<file path="src/rtl/spi_responder.sv">
// SPI mode-0 target exposing 16 byte-wide local registers through write strobes and read fetches.
// Optional interrupt output (nIRQ/IRQ_ACK) is enabled by defining SPI_RESPONDER_IRQ_EN.
module spi_responder #(
  parameter logic [7:0] ID_BYTE     = 8'hA5,
  parameter int         SYNC_STAGES = 2
) (
  input  logic       MHZ48,
  input  logic       nRES,
  input  logic       SCLK,
  input  logic       MOSI,
  input  logic       nCS,
  output logic       MISO,
  output logic       MISO_OE,
  output logic       WSTB,
  output logic [3:0] WADDR,
  output logic [7:0] WDATA,
  output logic [3:0] RADDR,
`ifdef SPI_RESPONDER_IRQ_EN
  input  logic       IRQ_ACK,
  output logic       nIRQ,
`endif
  input  logic [7:0] RDATA
);

  typedef enum logic [1:0] {
    WAIT_IDLE,
    IDLE,
    CMD,
    DATA
  } state_e;

  state_e state_q, state_d;

  logic [SYNC_STAGES-1:0] sclk_sync_q, mosi_sync_q, ncs_sync_q;
  logic                   sclk_dly_q, ncs_dly_q;
  logic                   sclk_s, mosi_s, ncs_s;
  logic                   sclk_rise, sclk_fall, ncs_rise, ncs_fall;
  logic                   active, byte_done;

  logic [2:0] bit_cnt_q;
  logic [6:0] rx_q;
  logic [7:0] rx_byte;
  logic [7:0] tx_q;
  logic [3:0] addr_q, waddr_q, raddr_q;
  logic [7:0] wdata_q;
  logic       rd_mode_q, fetch_q, wstb_q;

  // NOTE: nCS synchroniser resets to 0 so WAIT_IDLE only leaves once a real high has propagated.
  always_ff @(posedge MHZ48) begin
    if (!nRES) begin
      sclk_sync_q <= '0;
      mosi_sync_q <= '0;
      ncs_sync_q  <= '0;
      sclk_dly_q  <= 1'b0;
      ncs_dly_q   <= 1'b0;
    end else begin
      sclk_sync_q <= {sclk_sync_q[SYNC_STAGES-2:0], SCLK};
      mosi_sync_q <= {mosi_sync_q[SYNC_STAGES-2:0], MOSI};
      ncs_sync_q  <= {ncs_sync_q[SYNC_STAGES-2:0], nCS};
      sclk_dly_q  <= sclk_s;
      ncs_dly_q   <= ncs_s;
    end
  end

  assign sclk_s    = sclk_sync_q[SYNC_STAGES-1];
  assign mosi_s    = mosi_sync_q[SYNC_STAGES-1];
  assign ncs_s     = ncs_sync_q[SYNC_STAGES-1];
  assign sclk_rise = sclk_s & ~sclk_dly_q;
  assign sclk_fall = ~sclk_s & sclk_dly_q;
  assign ncs_rise  = ncs_s & ~ncs_dly_q;
  assign ncs_fall  = ~ncs_s & ncs_dly_q;

  assign active    = (state_q == CMD) || (state_q == DATA);
  assign rx_byte   = {rx_q, mosi_s};
  // Deselect takes priority over a byte completing in the same cycle.
  assign byte_done = active && sclk_rise && !ncs_rise && (bit_cnt_q == 3'd7);

  always_ff @(posedge MHZ48) begin
    if (!nRES) begin
      state_q <= WAIT_IDLE;
    end else begin
      state_q <= state_d;
    end
  end

  // NOTE: every always_comb output gets a default first so no latch is inferred.
  always_comb begin
    state_d = state_q;
    unique case (state_q)
      WAIT_IDLE: if (ncs_s) state_d = IDLE;
      IDLE:      if (ncs_fall) state_d = CMD;
      CMD: begin
        if (ncs_rise)       state_d = IDLE;
        else if (byte_done) state_d = DATA;
      end
      DATA:      if (ncs_rise) state_d = IDLE;
      default:   state_d = WAIT_IDLE;
    endcase
  end

  always_comb begin
    MISO    = 1'b1;
    MISO_OE = 1'b0;
    if (state_q != WAIT_IDLE) MISO_OE = ~ncs_s;
    if (active)               MISO    = tx_q[7];
  end

  always_ff @(posedge MHZ48) begin
    if (!nRES) begin
      bit_cnt_q <= 3'd0;
      rx_q      <= '0;
      tx_q      <= '0;
      addr_q    <= '0;
      waddr_q   <= '0;
      wdata_q   <= '0;
      raddr_q   <= '0;
      rd_mode_q <= 1'b0;
      fetch_q   <= 1'b0;
      wstb_q    <= 1'b0;
    end else begin
      wstb_q  <= 1'b0;
      fetch_q <= 1'b0;
      if (state_q == IDLE && ncs_fall) begin
        bit_cnt_q <= 3'd0;
        rx_q      <= '0;
        tx_q      <= ID_BYTE;
      end else if (active && !ncs_rise) begin
        // The fall right after a byte boundary must not shift, or the freshly loaded MSB is lost.
        if (fetch_q) begin
          tx_q <= RDATA;
        end else if (sclk_fall && bit_cnt_q != 3'd0) begin
          tx_q <= {tx_q[6:0], 1'b0};
        end
        if (sclk_rise) begin
          rx_q      <= rx_byte[6:0];
          bit_cnt_q <= bit_cnt_q + 3'd1;
          if (bit_cnt_q == 3'd7) begin
            if (state_q == CMD) begin
              rd_mode_q <= rx_byte[7];
              addr_q    <= rx_byte[3:0];
              raddr_q   <= rx_byte[3:0];
              fetch_q   <= rx_byte[7];
            end else if (rd_mode_q) begin
              addr_q  <= addr_q + 4'd1;
              raddr_q <= addr_q + 4'd1;
              fetch_q <= 1'b1;
            end else begin
              waddr_q <= addr_q;
              wdata_q <= rx_byte;
              wstb_q  <= 1'b1;
              addr_q  <= addr_q + 4'd1;
            end
          end
        end
      end
    end
  end

  assign WSTB  = wstb_q;
  assign WADDR = waddr_q;
  assign WDATA = wdata_q;
  assign RADDR = raddr_q;

`ifdef SPI_RESPONDER_IRQ_EN
  logic wr_seen_q, nirq_q, irq_set;

  // Raised only by a write frame that completed at least one data byte.
  assign irq_set = active && ncs_rise && wr_seen_q;

  always_ff @(posedge MHZ48) begin
    if (!nRES) begin
      wr_seen_q <= 1'b0;
      nirq_q    <= 1'b1;
    end else begin
      if (state_q == IDLE && ncs_fall) begin
        wr_seen_q <= 1'b0;
      end else if (state_q == DATA && byte_done && !rd_mode_q) begin
        wr_seen_q <= 1'b1;
      end
      if (irq_set) begin
        nirq_q <= 1'b0;
      end else if (IRQ_ACK) begin
        nirq_q <= 1'b1;
      end
    end
  end

  assign nIRQ = nirq_q;
`endif

endmodule

</file>
<file path="config.mk">
export PLATFORM = asap7
export DESIGN_NAME = spi_responder
export DESIGN_NICKNAME = d
export VERILOG_FILES = /design/src/rtl/spi_responder.sv
export SDC_FILE = /design/constraint.sdc
export NUM_CORES = 1
export LEC_CHECK = 0
export ABC_CLOCK_PERIOD_IN_PS = 1223
export BUFFER_PORTS_ARGS = -buffer_cell BUFx2_ASAP7_75t_R
export CAP_MARGIN = 20
export CORE_AREA = 1 1 12.3 8
export CORNER = WC
export DETAILED_ROUTE_END_ITERATION = 10
export DIE_AREA = 0 0 13.3 9
export PLACE_DENSITY = 0.74
export SYNTH_ARGS = -nofsm -noshare
export SYNTH_HDL_FRONTEND = slang
export SYNTH_SLANG_ARGS = --single-unit
</file>
<file path="constraint.sdc">
# times in ps, capacitances in fF
create_clock -name MHZ48 -period 1223 [get_ports MHZ48]
set_clock_uncertainty 5 [all_clocks]
set_input_delay 122.3 -clock MHZ48 [delete_from_list [all_inputs] [get_ports MHZ48]]
set_output_delay 122.3 -clock MHZ48 [all_outputs]
set_load 1 [all_outputs]
</file>
==> impl_metrics.toml, run 1 <==
[status]
status = "completed"

[global_route]
grt_pass1_vias = 2163
grt_max_degree = 33
grt-ovfl-total = 0
grt_pass1_wl_um = 984
grt.total_usage_pct = 6.345

[synthesis]
synth_xor_area_share_pct = 0.8661
synth_area_leaders = "DFFHQNx1, OA211x2, BUFx2"
synth_fp_nets = 297
yosys.area_share.adder_pct = 0
yosys-top-cells-count = "DFFHQNx1, INVx1, BUFx2"
synthSimpleGateAreaFrac_pct = 15.35
synth_largest_area_cell = "DFFHQNx1"
synth_top_area_share_pct = 40.16
synth_seq_cells = 51
synth_ff_type = "DFFHQNx1"
synth_compound_area_share_pct = 28.07
synth_comb_area_leader = "compound AO/OA/AOI/OAI gates"
synthArstFlopShare_pct = 0
yosys_warnings = 1
ys_types = 27
ys_seq_area_share_pct = 40.16
avgSynthCellArea_um2 = 0.1304
yosysMostFrequentCell = "DFFHQNx1"
mappedNetlistArea_um2 = 37.03
syn_inst = 284

[cells_and_area]
layout.cells.non_filler = 330
drive_gt1_share_pct = 38.93
multi_input_area_um2 = 16.40
nFillCells = 370
final_util_pct = 49.92
areaGrowthSynthToFinish_pct = 2.205
regArea_um2 = 14.87
diodes = 0
nets = 292

[place]
io_buffers = 31
post-place-ws_ps = 768.7
hpwl_um = 430.1
gp_congestion = 0.5152
place_inst = 322

[timing]
finalHoldViolCount = 0
rsz0062_at_grt = "false"
tightest_slew_ps = 177.3
finalSetupTns_ps = 0
setup_viol = 0
slew_headroom_pct = 44.59
drv_slew = 0
max_freq_ghz = 2.123
min_period_ps = 471.0
setup_slack_ps = 752.0
fin_crit_sh_pct = 38.51

[floorplanning]
core-area_um2 = 75.82
top_level_ports = 32
fp-row-count = 25
initial_core_util_pct = 48.85
die_h_um = 9
die_area_um2 = 119.7
die-width_um = 13.30

[critical_path]
worstSetupEndpointType = "output port"
crit_arrival_ps = 344
reg2reg_from = "state_q[1]$_SDFFE_PN0P_"
reg2reg_depth = 4
setup.worst_path.start_class = "flop"
cp.required_ps = 1096
cp_max_fo = 8
critPathLaunch = "state_q[0]$_SDFFE_PN0P_"
crit_type = "reg2out"

[drt]
wl_m4_um = 57
num_vias = 2370
drt_iter0_markers = 83
ant_nets = 0
drt-total-wl_um = 600
wl_m3_um = 243
drt-m2-wl_um = 281
avgViaCountPerCell = 7.182
post-route-drc-count = 0
post_drt_wl_per_cell_um = 1.818
dr.pass1.iters = 3

[clocking]
cts-buffers-inserted = 5
cts-root-buf = "BUFx4"
cts.sinks = 51
postCtsSetupRepairBufs = 0
cts_buffer_depth = 2
clk_pin_slew_ps = 43
hold_buffers = 0
cts_tree = "done"
clk_latency_ps = 85
ctsResizeCount = 0
htree_levels = 2

[power_and_ir_drop]
p_int_mw = 0.04955
p_per_area_nw_per_um2 = 1682
p_sw_mw = 0.01362
sequentialPowerShare_pct = 61.5
p_clk_share_pct = 34.7
p_sw_share_pct = 21.39
cellLeakagePower_nw = 495.1
combPwrFrac_pct = 3.8
ir_drop_mv = 0.9610

[worst_hold_path]
holdPathStages = 2
hp-start = "SCLK"
hp-class = "in2reg"

[flow_run]
drv_cap = 0
## flip-flops by register name, indices dropped and copies added (netlist names), 3 cells and up
register and flops:
WADDR 4, addr_q 4, WDATA 8, tx_q 8
RADDR 4, rx_q 7, bit_cnt_q 3
## final timing paths
path                                                  end  slack (ps)
worst max register to register      WDATA[3]$_SDFFE_PN0P_         759
worst min register to register  sclk_sync_q[1]$_SDFF_PN0_          66
worst min-delay path            sclk_sync_q[0]$_SDFF_PN0_          56
worst max-delay path                              MISO_OE         752
## final cells by class
class | instances | share of cell area, %
clock buffer | 7 | 2.196
clock inverter | 1 | 0.1926
inverter | 42 | 4.969
multi-input combinational | 147 | 43.34
sequential | 51 | 39.29
tap | 50 | 3.852
timing repair buffer | 32 | 6.163
## cells in the final DEF (no fill, tap or decap), types with 5 or more instances in the layout
cell / netlist / routed
NOR2x1: 7 / 7
BUFx2: 34 / 32
NAND2x1: 9 / 9
AND3x1: 11 / 11
BUFx4: 0 / 5
OA211x2: 33 / 33
OA21x2: 17 / 17
DFFHQNx1: 51 / 51
AND2x2: 8 / 8
OR4x1: 15 / 15
AOI211x1: 7 / 7
INVx1: 40 / 40
AO21x1: 19 / 19
## critical path: stages (launching register included)
cell and delay (ps):
DFFHQNx1 116, INVx1 60, OA21x2 53, BUFx2 31
## metal layers
metal / global-route usage, % / part of all wire (%)
M4: 2.246 / 9.5
M2: 17.32 / 47
M7: 0 / 0
M5: 1.930 / 2.8
M6: 0 / 0
M3: 9.732 / 41
## through the flow
stage          area (um2)  total power [mW]  hold WS [ps]
2_1_floorplan       37.03           0.04265         66.70
3_3_place_gp        36.95           0.04324         66.97
3_5_place_dp        36.95           0.04326         67.15
4_1_cts             37.85           0.06385         54.78
5_1_grt             37.85           0.06527         49.91
6_report            37.85           0.06366         55.61
## power groups by stage
stage          Combinational, mW  Clock [mW]  Sequential, mW
5_1_grt                  0.00252      0.0236          0.0392
2_1_floorplan            0.00182           0          0.0408
6_report                 0.00239      0.0221          0.0392
4_1_cts                  0.00241      0.0223          0.0392
3_5_place_dp             0.00240           0          0.0409
3_3_place_gp             0.00239           0          0.0408
## cell families after synthesis
family / count (synthesis)
buf+inv: 86
flops: 51
compound gates: 86
simple gates: 59
xor+xnor: 2
Power figures use the tool's default switching activity.
==> run 2: changes to the inputs <==
--- a/config.mk
+++ b/config.mk
@@ -5,14 +5,14 @@
 export SDC_FILE = /design/constraint.sdc
 export NUM_CORES = 1
 export LEC_CHECK = 0
-export ABC_CLOCK_PERIOD_IN_PS = 1223
+export ABC_CLOCK_PERIOD_IN_PS = 397
 export BUFFER_PORTS_ARGS = -buffer_cell BUFx2_ASAP7_75t_R
 export CAP_MARGIN = 20
 export CORE_AREA = 1 1 12.3 8
 export CORNER = WC
 export DETAILED_ROUTE_END_ITERATION = 10
 export DIE_AREA = 0 0 13.3 9
-export PLACE_DENSITY = 0.74
+export PLACE_DENSITY = 0.77
 export SYNTH_ARGS = -nofsm -noshare
 export SYNTH_HDL_FRONTEND = slang
 export SYNTH_SLANG_ARGS = --single-unit
==> constraint.sdc (replaced) <==
# times in ps, capacitances in fF
create_clock -name MHZ48 -period 397 [get_ports MHZ48]
set_clock_uncertainty 5 [all_clocks]
set_input_delay 39.7 -clock MHZ48 [delete_from_list [all_inputs] [get_ports MHZ48]]
set_output_delay 39.7 -clock MHZ48 [all_outputs]
set_load 1 [all_outputs]
==> run 2 against run 1 <==
Via count rose by 5.1%. Worst setup slack got worse by 740 ps. Register-to-register slack got worse by 750 ps. Non-clock buffer count rose by 16. Hold slack got worse by 50 ps. Critical path type is now reg2reg. Largest power group unchanged.
==> impl_metrics.toml, run 2 (synthesis gave the netlist of run 1 again) <==
[status]
status = "completed"

[worst_hold_path]
hp-start = "RDATA[7]"
hp-class = "in2reg"
holdPathStages = 4
min_to = "tx_q[7]$_SDFFE_PN0P_"

[drt]
num_vias = 2490
drt-total-wl_um = 624
post-route-drc-count = 0
dr.pass1.iters = 3
avgViaCountPerCell = 7.197
drt_iter0_markers = 67
post_drt_wl_per_cell_um = 1.803
ant_nets = 0

[floorplanning]
die-width_um = 13.30
die_h_um = 9
core-area_um2 = 75.82
die_area_um2 = 119.7
top_level_ports = 32
initial_core_util_pct = 48.85
fp-row-count = 25

[critical_path]
crit_type = "reg2reg"
rr_endpoint = "fetch_q$_SDFF_PP0_"
reg2reg_depth = 5
cp.required_ps = 457
setup.worst_path.start_class = "flop"
crit_slowest_cell = "DFFHQNx1"
reg2reg_from = "bit_cnt_q[0]$_SDFFE_PP0P_"
crit_chain = "INVx1 > AND5x2 > BUFx3 > AND3x1 > OA211x2"
ff2ff_setup_slack_ps = 13
crit_arrival_ps = 444
cp_slowest_stage_delay_ps = 103
worstSetupEndpointType = "flop"
cp_max_fo = 15

[clocking]
cts_tree = "done"
clk_pin_slew_ps = 40
cts_buffer_depth = 2
cts-buffers-inserted = 5
htree_levels = 2
cts-root-buf = "BUFx4"
clk_latency_ps = 84
cts.sinks = 51

[global_route]
grt.total_usage_pct = 6.733
grt_pass1_wl_um = 1025
grt_max_degree = 19
grt_pass1_vias = 2268
grt-ovfl-total = 0

[flow_run]
drv_cap = 0

[timing]
slew_headroom_pct = 60.38
min_period_ps = 384.1
finalSetupTns_ps = 0
setup_slack_ps = 12.91
drv_slew = 0
setup_viol = 0
finalHoldViolCount = 0
fin_crit_sh_pct = 96.75
tightest_slew_ps = 126.8
rsz0062_at_grt = "false"
max_freq_ghz = 2.604
holdWs_ps = 5.509

[cells_and_area]
diodes = 0
areaGrowthSynthToFinish_pct = 5.591
final_util_pct = 51.58
final_common_cell = "DFFHQNx1"
layout_common_cells = "DFFHQNx1, BUFx2, INVx1, OA211x2, AO21x1"
nets = 308
nFillCells = 384
drive_gt1_share_pct = 42.57

[power_and_ir_drop]
cellLeakagePower_nw = 525.8
p_per_area_nw_per_um2 = 4951
ir_drop_mv = 3.129

[place]
io_buffers = 31
post-place-ws_ps = 16.07
hpwl_um = 464.1
gp_congestion = 0.5422
-- run 2: cell types whose count changed in the layout (fill, tap and decap cells not counted) --
cell and delta:
INVx3 -1, AND3x1 -1, BUFx4f -1, BUFx6f +1, AND3x2 +1, BUFx2 +14
BUFx3 +3
-- run 2: layer usage --
layer | up-vias | routed length [um] | track usage, % | part of all wire [%]
M7 | - | 0 | 0 | 0
M6 | 0 | 0 | 0 | 0
M5 | 0 | 23 | 2.440 | 3.7
M4 | 30 | 66 | 2.445 | 11
M3 | 151 | 267 | 11.35 | 43
M2 | 1327 | 267 | 16.83 | 43
M1 | 982 | - | - | -
-- run 2: cell type report --
| type | count | area (um2) | area share, % |
|---|---|---|---|
| sequential | 51 | 14.87 | 38.03 |
| inverter | 42 | 1.881 | 4.810 |
| multi-input combinational | 147 | 16.42 | 41.98 |
| tap | 50 | 1.458 | 3.729 |
| timing repair buffer | 48 | 3.616 | 9.247 |
| clock buffer | 8 | 0.8602 | 2.200 |
-- run 2: worst max-delay path by stage --
stage                         startpoint                    end  depth (start not counted)
2_1_floorplan      sclk_dly_q$_SDFF_PN0_  WDATA[4]$_SDFFE_PN0P_                          6
3_3_place_gp     state_q[1]$_SDFFE_PN0P_  WADDR[2]$_SDFFE_PN0P_                          4
3_5_place_dp     state_q[1]$_SDFFE_PN0P_  WDATA[1]$_SDFFE_PN0P_                          4
4_1_cts          state_q[1]$_SDFFE_PN0P_  WDATA[1]$_SDFFE_PN0P_                          4
5_1_grt        bit_cnt_q[0]$_SDFFE_PP0P_     fetch_q$_SDFF_PP0_                          5
6_report       bit_cnt_q[0]$_SDFFE_PP0P_     fetch_q$_SDFF_PP0_                          5
-- run 2: worst max-delay path, delay by kind of cell, from the launching register on --
kind	cells	cell delay [ps]
AOI/OAI and AO/OA	1	41
DFF	1	103
buffers and inverters	2	94
and+or+nand+nor	2	120
-- run 2: metrics by stage --
stage / instances / area [um2] / power (mW)
after floorplan: 284 / 37.08 / 0.1302
after global placement: 332 / 37.79 / 0.1325
after detailed placement: 332 / 37.79 / 0.1326
after CTS: 346 / 39.09 / 0.1951
after global routing: 346 / 39.10 / 0.1985
final: 346 / 39.10 / 0.1936
-- run 2: where the power goes --
| group | leakage (nW) | internal (mW) | total (mW) | switching, mW |
|---|---|---|---|---|
| clock | 14.4 | 0.0299 | 0.0654 | 0.0355 |
| sequential | 130 | 0.120 | 0.120 | 0.000639 |
| combinational | 382 | 0.00335 | 0.00780 | 0.00406 |
-- run 2: repair_timing --
action | 4_1_cts | 5_1_grt
endpoints found under the hold margin | 3 | 0
hold buffers | 6 | 0
setup buffers | 0 | 0
endpoints found under the setup margin | 0 | 12
resized for setup | 0 | 1
==> run 3: changes to the inputs <==
--- a/config.mk
+++ b/config.mk
@@ -5,13 +5,15 @@
 export SDC_FILE = /design/constraint.sdc
 export NUM_CORES = 1
 export LEC_CHECK = 0
+export ABC_AREA = 1
 export ABC_CLOCK_PERIOD_IN_PS = 397
 export BUFFER_PORTS_ARGS = -buffer_cell BUFx2_ASAP7_75t_R
 export CAP_MARGIN = 20
-export CORE_AREA = 1 1 12.3 8
+export CORE_AREA = 1 1 12.2 8
 export CORNER = WC
+export CTS_BUF_LIST = BUFx4_ASAP7_75t_R BUFx8_ASAP7_75t_R BUFx16f_ASAP7_75t_R
 export DETAILED_ROUTE_END_ITERATION = 10
-export DIE_AREA = 0 0 13.3 9
+export DIE_AREA = 0 0 13.2 9
 export PLACE_DENSITY = 0.77
 export SYNTH_ARGS = -nofsm -noshare
 export SYNTH_HDL_FRONTEND = slang
==> run 3 against run 2 <==
Critical path depth increased by 2. Critical endpoint is now addr_q[0]$_SDFFE_PN0P_. Clock power increased by 28%. First-iteration DRC count decreased by 55%. Core utilization increased by 5.3 points. Largest cell class unchanged. Critical path type unchanged. Maximum frequency increased by 0.18%. Area after synthesis decreased by 0.43%. Cell area increased by 9.2%. Die area decreased by 0.75%.
==> impl_metrics.toml, run 3 <==
[synthesis]
yosysMostFrequentCell = "DFFHQNx1"
mappedNetlistArea_um2 = 36.87
syn_inst = 292
synth_seq_cells = 51
ys_seq_area_share_pct = 40.33
yosys-top-cells-count = "DFFHQNx1, NOR2x1, INVx1"
synth_largest_area_cell = "DFFHQNx1"
avgSynthCellArea_um2 = 0.1263
synth_area_leaders = "DFFHQNx1, NOR2x1, OAI21x1"
synth_ff_type = "DFFHQNx1"
ys_types = 24
synth_fp_nets = 305
synth_top_area_share_pct = 40.33
yosys_warnings = 1
synthArstFlopShare_pct = 0

[status]
status = "completed"

[clocking]
htree_levels = 2
clk_latency_ps = 84
cts.sinks = 51
cts_tree = "done"
ctsResizeCount = 0
cts-root-buf = "BUFx4"
cts-buffers-inserted = 5
clk_pin_slew_ps = 43
cts_buffer_depth = 2

[timing]
finalSetupTns_ps = 0
setup_viol = 0
finalHoldViolCount = 0
tightest_slew_ps = 188.4
fin_crit_sh_pct = 96.58
slew_headroom_pct = 41.12
drv_slew = 0
max_freq_ghz = 2.608
min_period_ps = 383.4
holdWs_ps = 3.874

[place]
io_buffers = 31
hpwl_um = 455.8
place_inst = 378
dpl_cell_area_um2 = 40.78
gp_congestion = 0.5417

[floorplanning]
die-width_um = 13.20
die_h_um = 9
die_area_um2 = 118.8
initial_core_util_pct = 49.11
top_level_ports = 32
fp-row-count = 25
core-area_um2 = 75.09

[cells_and_area]
layout_common_cells = "BUFx2, DFFHQNx1, NOR2x1, INVx1, NAND2x1"
areaGrowthSynthToFinish_pct = 15.78
nets = 357
final_util_pct = 56.85
diodes = 0
final_common_cell = "BUFx2"
drive_gt1_share_pct = 29.57
layout.cells.non_filler = 395
finalInstanceArea_um2 = 42.69

[power_and_ir_drop]
p_per_area_nw_per_um2 = 7025
cellLeakagePower_nw = 563.9
ir_drop_mv = 2.744

[global_route]
grt-ovfl-total = 0
grt_pass1_wl_um = 967
grt_pass1_vias = 2286
grt_max_degree = 21
grt.total_usage_pct = 6.272

[critical_path]
ff2ff_setup_slack_ps = 14
setup.worst_path.start_class = "flop"
cp_max_fo = 6
cp.required_ps = 455
crit_arrival_ps = 441
crit_type = "reg2reg"
worstSetupEndpointType = "flop"

[flow_run]
drv_cap = 0

[drt]
drt_iter0_markers = 30
num_vias = 2416
drt-total-wl_um = 585
post_drt_wl_per_cell_um = 1.481
wl_m3_um = 249
dr.pass1.iters = 4
drt-m2-wl_um = 271
wl_m4_um = 46
post-route-drc-count = 0
ant_nets = 0
avgViaCountPerCell = 6.116

[worst_hold_path]
hp-class = "in2reg"
run 3: area by class of cell:
class | count | area, um2
multi-input cells | 188 | 18.97
inverters | 40 | 1.852
well taps | 50 | 1.458
flip-flops and latches | 51 | 14.87
clock inverters | 1 | 0.05832
clock buffers | 7 | 1.152
repair buffers | 58 | 4.330
fillers | 394 | 32.40
run 3: cell families (layout without fill, tap and decap cells):
family | Yosys count | in the layout | synth area share (%)
AOI/OAI and AO/OA | 73 | 74 | 21.67
xor gates and xnor gates | 2 | 2 | 0.8699
buffers and inverters | 54 | 106 | 8.699
DFF | 51 | 51 | 40.33
and+or+nand+nor | 112 | 112 | 28.43
run 3: what timing repair did:
item,4_1_cts,5_1_grt
setup endpoints to repair,0,13
hold buffers,6,0
setup buffers,0,2
hold endpoints to repair,3,0
run 3: routing by layer:
layer  GRT usage, %  vias up  share of wire [%]
M7                0        -                  0
M6                0        0                  0
M5            1.545        0                2.9
M4            2.313       22                7.9
M3            11.30       97                 43
M2            15.39     1269                 46
M1                -     1028                  -
run 3: worst max-delay path, stage by stage (launching register included):
cell      delay, ps
DFFHQNx1        106
BUFx2            49
OAI21x1          32
NOR2x2           28
NAND2x2          37
BUFx2            56
OAI21x1          22
AOI21x1          25
run 3: worst paths after layout:
check,from,to,cells after the start
worst min-delay path,RDATA[0],tx_q[0]$_SDFFE_PN0P_,4
worst max-delay path,ncs_sync_q[1]$_SDFF_PN0_,addr_q[0]$_SDFFE_PN0P_,7
worst min register to register,ncs_sync_q[0]$_SDFF_PN0_,ncs_sync_q[1]$_SDFF_PN0_,1
worst max register to register,ncs_sync_q[1]$_SDFF_PN0_,addr_q[0]$_SDFFE_PN0P_,7
run 3: through the flow:
stage | total power, mW | setup slack (ps)
6_report | 0.2999 | 13.59
5_1_grt | 0.3084 | -1.333
2_1_floorplan | 0.2038 | 11.26
4_1_cts | 0.3007 | 1.118
3_3_place_gp | 0.2199 | 16.03
3_5_place_dp | 0.2202 | 8.121
run 3: power by group:
part / internal, mW / total (mW) / switching (mW) / leakage (nW)
clock network: 0.0449 / 0.0838 / 0.0389 / 23.1
registers: 0.126 / 0.130 / 0.00371 / 130
logic: 0.0332 / 0.0859 / 0.0523 / 411
total: 0.204 / 0.300 / 0.0949 / 564
